==> config.mk <==
export PLATFORM = asap7
export DESIGN_NAME = cnt_seq_ctrl
export DESIGN_NICKNAME = d
export VERILOG_FILES = /design/src/rtl/cnt_seq_ctrl.sv
export SDC_FILE = /design/constraint.sdc
export NUM_CORES = 1
export LEC_CHECK = 0
export ABC_AREA = 1
export BUFFER_PORTS_ARGS = -buffer_cell BUFx2_ASAP7_75t_R
export CORE_ASPECT_RATIO = 0.5
export CORE_MARGIN = 2
export CORE_UTILIZATION = 62
export CORNER = TC
export DETAILED_ROUTE_END_ITERATION = 7
export PLACE_DENSITY = 0.95
export SYNTH_ARGS = -nofsm -noshare
export SYNTH_HDL_FRONTEND = slang
export SYNTH_HIERARCHICAL = 1
export SYNTH_MINIMUM_KEEP_SIZE = 0
export SYNTH_SLANG_ARGS = --single-unit
==> constraint.sdc <==
# times in ps, capacitances in fF
create_clock -name clk_i -period 1840 [get_ports clk_i]
set_input_delay 184 -clock clk_i [delete_from_list [all_inputs] [get_ports clk_i]]
set_output_delay 184 -clock clk_i [all_outputs]
set_load 1 [all_outputs]
==> src/rtl/cnt_seq_ctrl.sv <==
`default_nettype none
// ============================================================================
//  Module   : cnt_seq_ctrl (with helper module cnt)
//  Purpose  : Multi-cycle popcount sequencer. Accepts a wide word through a
//             valid/ready handshake. It then time-shares one narrow bit counter
//             across WIDTH/CHUNK cycles and accumulates the partial counts.
//  Revision : 1.0 - initial release
// ============================================================================

// ----------------------------------------------------------------------------
//  cnt : combinational population count of a DEPTH-bit slice.
//        SPEED == 0 uses a linear adder chain. Any other value uses a
//        balanced adder tree.
// ----------------------------------------------------------------------------
module cnt #(
    parameter int DEPTH = 16,
    parameter int SPEED = 0,
    parameter int KW    = $clog2(DEPTH + 1)
) (
    input  logic [DEPTH-1:0] i_data,
    output logic [KW-1:0]    o_count
);

    if (SPEED == 0) begin : g_linear
        // Ripple accumulation, one bit per stage
        always_comb begin
            o_count = '0;
            for (int k = 0; k < DEPTH; k++) begin
                o_count = o_count + KW'(i_data[k]);
            end
        end
    end else begin : g_tree
        // Leaves are padded to a power of two; node[1] is the root
        localparam int LEVELS = $clog2(DEPTH);
        localparam int P2     = 1 << LEVELS;

        logic [KW-1:0] w_node [1:2*P2-1];

        for (genvar i = 0; i < P2; i++) begin : g_leaf
            if (i < DEPTH) begin : g_bit
                assign w_node[P2+i] = KW'(i_data[i]);
            end else begin : g_pad
                assign w_node[P2+i] = '0;
            end
        end

        for (genvar i = 1; i < P2; i++) begin : g_sum
            assign w_node[i] = w_node[2*i] + w_node[2*i+1];
        end

        assign o_count = w_node[1];
    end

endmodule

// ----------------------------------------------------------------------------
//  cnt_seq_ctrl : top-level sequencer
// ----------------------------------------------------------------------------
module cnt_seq_ctrl #(
    parameter int WIDTH = 64,
    parameter int CHUNK = 16,
    parameter int SPEED = 0
) (
    input  logic                         clk_i,
    input  logic                         rst_i,
    input  logic                         in_valid_i,
    output logic                         in_ready_o,
    input  logic [WIDTH-1:0]             in_data_i,
    output logic                         out_valid_o,
    input  logic                         out_ready_i,
    output logic [$clog2(WIDTH+1)-1:0]   out_count_o,
    output logic                         busy_o
);

    localparam int NCH = WIDTH / CHUNK;
    localparam int CW  = $clog2(WIDTH + 1);
    localparam int KW  = $clog2(CHUNK + 1);
    localparam int IW  = (NCH > 1) ? $clog2(NCH) : 1;

    localparam logic [1:0]    C_ST_IDLE  = 2'd0;
    localparam logic [1:0]    C_ST_RUN   = 2'd1;
    localparam logic [1:0]    C_ST_DONE  = 2'd2;
    localparam logic [IW-1:0] C_LAST_IDX = IW'(NCH - 1);

    logic [1:0]       r_state;
    logic [WIDTH-1:0] r_data;
    logic [CW-1:0]    r_acc;
    logic [IW-1:0]    r_idx;
    logic [CHUNK-1:0] w_slice;
    logic [KW-1:0]    w_partial;

    // Select the chunk addressed by the current index
    always_comb begin
        w_slice = '0;
        for (int k = 0; k < NCH; k++) begin
            if (r_idx == IW'(k)) begin
                w_slice = r_data[k*CHUNK +: CHUNK];
            end
        end
    end

    // Single shared slice counter
    cnt #(
        .DEPTH (CHUNK),
        .SPEED (SPEED),
        .KW    (KW)
    ) u_cnt (
        .i_data  (w_slice),
        .o_count (w_partial)
    );

    // Sequencer FSM: accept, accumulate one chunk per cycle, hold the result
    always_ff @(posedge clk_i or posedge rst_i) begin
        if (rst_i) begin
            r_state <= C_ST_IDLE;
            r_data  <= '0;
            r_acc   <= '0;
            r_idx   <= '0;
        end else begin
            case (r_state)
                C_ST_IDLE: begin
                    if (in_valid_i) begin
                        r_data  <= in_data_i;
                        r_acc   <= '0;
                        r_idx   <= '0;
                        r_state <= C_ST_RUN;
                    end
                end
                C_ST_RUN: begin
                    r_acc <= r_acc + CW'(w_partial);
                    if (r_idx == C_LAST_IDX) begin
                        r_state <= C_ST_DONE;
                    end else begin
                        r_idx <= r_idx + 1'b1;
                    end
                end
                C_ST_DONE: begin
                    if (out_ready_i) begin
                        r_state <= C_ST_IDLE;
                    end
                end
                default: begin
                    r_state <= C_ST_IDLE;
                end
            endcase
        end
    end

    // Handshake and status outputs depend only on state
    assign in_ready_o  = (r_state == C_ST_IDLE);
    assign out_valid_o = (r_state == C_ST_DONE);
    assign busy_o      = (r_state == C_ST_RUN);
    assign out_count_o = r_acc;

endmodule
`default_nettype wire
# == Yosys cells after proc, flatten, opt, wreduce, memory -nomap -nowiden ==
# Cells that the tools add are included.
# totals
reg_bits,75
in_bits,68
output_inout_bits,10
# classes
add_sub_neg,17
eq_ne,9
muxes,13
n_reduce_logical,7
# op_table
operator,count
5-bit by 1-bit adder with 5-bit output,14
16-bit 2-to-1 mux,4
7-bit one-hot mux with 2 select lines,1
2-bit 2-to-1 mux,5
7-bit by 5-bit adder with 7-bit output,1
7-bit 2-to-1 mux,1
"2-bit equality test, second input constant",3
2-bit one-hot mux with 3 select lines,1
3-bit AND reduction,2
"2-bit by 1-bit equality test with 1-bit output, second input constant",2
2-bit logical NOT,2
"2-bit by 1-bit inequality test with 1-bit output, second input constant",2
"2-bit inequality test, second input constant",2
2-bit one-hot mux with 2 select lines,1
2-bit AND reduction,2
1-bit by 1-bit adder with 2-bit output,1
"2-bit by 1-bit adder with 2-bit output, second input constant",1
2-bit nonzero test,1

# == Logic depth before layout (Yosys ltp) ==
# logic_depth
depth_word,22
ltp_mapped,29

# == By module ==
# The synthesis kept the hierarchy.
# by_module_without_submodules
mod,instances,cells_per_inst,area_per_inst_um2
cnt_seq_ctrl,1,391,58.262
cnt,1,63,6.196

# == Least setup slack after synthesis ==
# OpenSTA, ideal clock, no wires.
# synth_timing
kind,reg2reg
startpoint,reg r_idx[1]
endpoint,"reg r_acc[6], in the netlist out_count_o[6]"
t_arrival_ps,768.0
t_required_ps,1816.5
slack_ps,1048.5
stages_incl_launch_ff,23
path_buffers,2
cell_sequence,DFFASRHQNx1 -> BUFx3 -> INVx2 -> NOR2x1 -> BUFx3 -> AOI22x1 -> AOI22x1 -> INVx1 -> FAx1 -> INVx1 -> FAx1 -> INVx1 -> FAx1 -> XOR2x2 -> FAx1 -> INVx1 -> FAx1 -> INVx1 -> FAx1 -> NOR2x1 -> NAND2x1 -> AOI211x1 -> NOR2x1
# synth_between
elab_cells_between_ends,25
# synth_lines
item,line_no,text
start: declaration,88,logic [IW-1:0] r_idx;
start signal: assignment,134,r_idx <= r_idx + 1'b1;
2-bit logical NOT,96,if (r_idx == IW'(k)) begin
16-bit 2-to-1 mux (3 in series),96,
16-bit 2-to-1 mux *,96,
via w_slice[3],89,logic [CHUNK-1:0] w_slice;
5-bit by 1-bit adder with 5-bit output * (13 in series),29,o_count = o_count + KW'(i_data[k]);
via w_partial[1],90,logic [KW-1:0] w_partial;
7-bit by 5-bit adder with 7-bit output *,130,r_acc <= r_acc + CW'(w_partial);
7-bit one-hot mux with 2 select lines *,120,case (r_state)
end signal: assignment,130,
end: declaration,87,logic [CW-1:0] r_acc;
# The timed path passes the listed nets; every way through them passes the cells marked *.
# A chain may end at the register's enable or synchronous reset.

# == Worst setup path in the final report ==
# layout_timing
startpoint,reg r_idx[1]
endpoint,"reg r_acc[6], in the netlist out_count_o[6]"
# layout_between
elab_cells_between_ends,25
# layout_lines
item,line_no
2-bit logical NOT,96
16-bit 2-to-1 mux (3 in series),96
16-bit 2-to-1 mux *,96
via w_slice[9],89
5-bit by 1-bit adder with 5-bit output * (7 in series),29
via w_partial[1],90
7-bit by 5-bit adder with 7-bit output *,130
7-bit one-hot mux with 2 select lines *,120
# Marked as above.

==> summary.md <==
| Metric | Value |
|---|---|
| M3 WL | 556 µm |
| Hold Violations, Final | 0 |
| Area grow syn2layout | 14.32% |
| # hold bufs at CTS | 0 |
| Data arrival, critical path | slightly below 1000 ps |
| Die Span Y | 11.21 µm |
| Setup_tns | 0 ps |
| Nature of the critical path endpoint | flip-flop |
| Critical Path RT | 1888 ps |
| Cts repair resizes | 0 |
| Clock transition at the registers of the reported paths | between 20 and 25 ps |
| Routability cong. | just under 0.6 |
| Worst-case clock skew | 4.775 ps |
| Die X-Extent | 18.42 µm |
| Residual DRC | 0 |
| CTS tree | built |
| Post-Syn Instances | 454 |
| Clock Sink Count | 75 |
| Synth top area cells | DFFASRHQNx1 (44%), NOR2x1 (11%), AO21x2 (6.5%), AOI22x1 (5.9%), INVx1 (5.0%) |
| Antenna fix cells | 0 |
| Remaining Overflow, GRT | 0 |
| Worst R2R Setup Slack | 915 ps |
| Sequential area share after synthesis | 0.4411 |
| Initial detailed-routing violation count | 153 |
| Post-CTS Setup Inserts | 0 |
| Cell depth of the worst hold path | 2 |
| WL M2 | 436 µm |
| Share of layout cells above drive strength 1 | 0.3033 |
| ANT nets after route | 0 |
| DRT Pass-1 Iters | 3 |
| Vias in the first global route | 4119 |
| Num rows | 26 |
| Hold EP | r_data[20]$_DFFE_PP0P_ |
| Netlist cell types | 33 |
| Fin crit period | around 900 ps |
| Achievable frequency | roughly 1.1 GHz |
| Worst Hold Class | flip-flop to flip-flop |
| Post-Syn Area | 64.46 µm² |
| Total GRT Usage | 0.07667 |
| Wire per inst | 1.934 µm |
| Total number of vias | 4347 |
| Initial Utilization | 0.6392 |
| Top cell type's share of synthesized area | 0.4411 |
| Critical setup path kind | flip-flop to flip-flop |
| Max-Cap Viols | 0 |
| CP Launch Type | flip-flop |
| RSZ-0062 raised after global routing | no |
| Slew HR | -0.5127 |
| I/O Pins | 78 |
| CTS H-Tree Depth | 3 |
| Async S/R FF share, synth | 1.000 |
| Failing checks | slew limit |
| R2r endpoint | out_count_o[6]$_DFFE_PP0P_ |
| Setup Viol. Count Final | 0 |
| Final WL | 1.261 mm |
| # port buffers | 77 |
| Clk root buf | BUFx4 |
| Largest net degree at the start of global routing | 132 |
| Cell taking the most area after synthesis | DFFASRHQNx1 |
| Detail Placement HPWL | 982.3 µm |
| Skew-Pair Late Insertion Delay | 65 ps |
| M4 Wirelength | 195 µm |
| FF-to-FF path depth | 20 |
| CTS Buf Count | 9 |
| Die area | 206.5 µm² |
| Period utilization | 0.5025 |
| Via/cell ratio | 6.667 |
| Seq cells post-synth | 75 |
| Worst Tran Pin Value | 484.1 ps |
| Core ar. | 100.8 µm² |
| First-pass GRT wire length | 2.057 mm |
| Crit Path Max Fanout | 16 |
| # nets final | 674 |
| Top FF cell, synth | DFFASRHQNx1 |
| RR Startpoint | r_idx[1]$_DFFE_PP0P_ |
| HP Start | r_data[20]$_DFFE_PP0P_ |
| Deepest clock path buffer count | 2 |
| Max Transition Viols Final | 108 |
| Number of synthesis warnings | 33 |
| Syn avg cell area | 0.1420 µm² |
| Top layer reached by signal wires | M5 |
| Run status | finished with violations |
per-layer routing:
| metal | global-route usage | vias to the layer above |
|---|---|---|
| M1 | - | 1634 |
| M2 | 0.1720 | 2315 |
| M5 | 0.02811 | 0 |
| M7 | 0 | - |
| M3 | 0.1381 | 331 |
| M4 | 0.03969 | 67 |
| M6 | 0 | 0 |
worst max-delay path, stage by stage (launching register included):
cell and delay [ps]:
DFFASRHQNx1 89, INVx2 57, NOR2x1 82, AOI22x1 40
AOI22x1 17, INVx1 22, FAx1 61, INVx1 19
FAx1 25, INVx1 20, FAx1 87, XOR2x2 45
FAx1 92, INVx1 29, FAx1 64, INVx1 29
FAx1 41, NOR2x1 28, NAND2x1 22, AOI211x1 22
NOR2x1 14
state kept, by name, indices dropped and copies added, names as in the netlist:
register and count:
out_count_o 7, r_data 64, r_idx 2, r_state 2
cells in the mapped netlist, types with 6 or more instances:
master	instances
BUFx3	11
NAND2x1	11
OR3x1	6
FAx1	11
DFFASRHQNx1	75
INVx1	74
AOI21x1	8
AOI22x1	26
AO21x1	30
AO21x2	41
OAI21x1	10
NOR2x1	82
OA21x2	17
cells in the final DEF (no fill, tap or decap), types with 2 or more instances in the layout:
cell	netlist	layout
AND2x2	5	5
AND3x1	3	3
AO21x1	30	30
AO21x2	41	41
AO32x1	5	5
AOI21x1	8	8
AOI22x1	26	26
BUFx2	3	78
BUFx4	0	9
DFFASRHQNx1	75	75
FAx1	11	11
INVx1	74	73
INVx2	5	6
INVx3	4	6
INVx4	0	2
NAND2x1	11	11
NAND2x2	3	3
NOR2x1	82	82
NOR2x2	3	3
OA21x2	17	17
OAI21x1	10	10
OR3x1	6	6
TIEHIx1	1	75
XOR2x2	4	4
per-stage QoR:
step           utilization  setup WS (ps)  hold WS, ps  cells  area [µm²]
3_5_place_dp        0.7146          912.5        77.19    636       72.05
6_report            0.7308          915.4        76.97    652       73.69
3_3_place_gp        0.7146          941.7        76.26    636       72.05
4_1_cts             0.7308          914.0        76.94    652       73.69
5_1_grt             0.7308          868.7        78.89    652       73.69
2_1_floorplan            -           1048        73.15    528       67.69
cell type report:
cell class / count / area [µm²]
Clock buffer: 11 / 1.196
Clock inverter: 5 / 0.4374
Fill cell: 499 / 27.15
Inverter: 83 / 3.835
Multi-Input combinational cell: 272 / 29.15
Sequential cell: 75 / 28.43
Tap cell: 52 / 1.516
Tie cell: 75 / 3.281
Timing Repair Buffer: 79 / 5.847
cell families after synthesis:
family,Yosys count,share of synthesized area
flip-flops,75,0.4411
AO/OA/AOI/OAI,139,0.2380
adder cells (fa/ha/maj),12,0.03687
other,1,0.0006786
XOR/XNOR,5,0.01244
buffers and inverters,106,0.1061
AND/OR/NAND/NOR,116,0.1649
how the worst max path moves through the flow:
stage	start	endpoint	slack, ps	cells past startpoint
after floorplan	r_idx[1]$_DFFE_PP0P_	out_count_o[6]$_DFFE_PP0P_	1048	22
after global placement	r_idx[1]$_DFFE_PP0P_	out_count_o[6]$_DFFE_PP0P_	942	20
after detailed placement	r_idx[1]$_DFFE_PP0P_	out_count_o[6]$_DFFE_PP0P_	912	20
after CTS	r_idx[1]$_DFFE_PP0P_	out_count_o[6]$_DFFE_PP0P_	914	20
after global routing	r_idx[1]$_DFFE_PP0P_	out_count_o[6]$_DFFE_PP0P_	869	20
final	r_idx[1]$_DFFE_PP0P_	out_count_o[6]$_DFFE_PP0P_	915	20
Power is not shown: default switching activity piles up to over one toggle a cycle in this logic, so the estimate is an artifact.
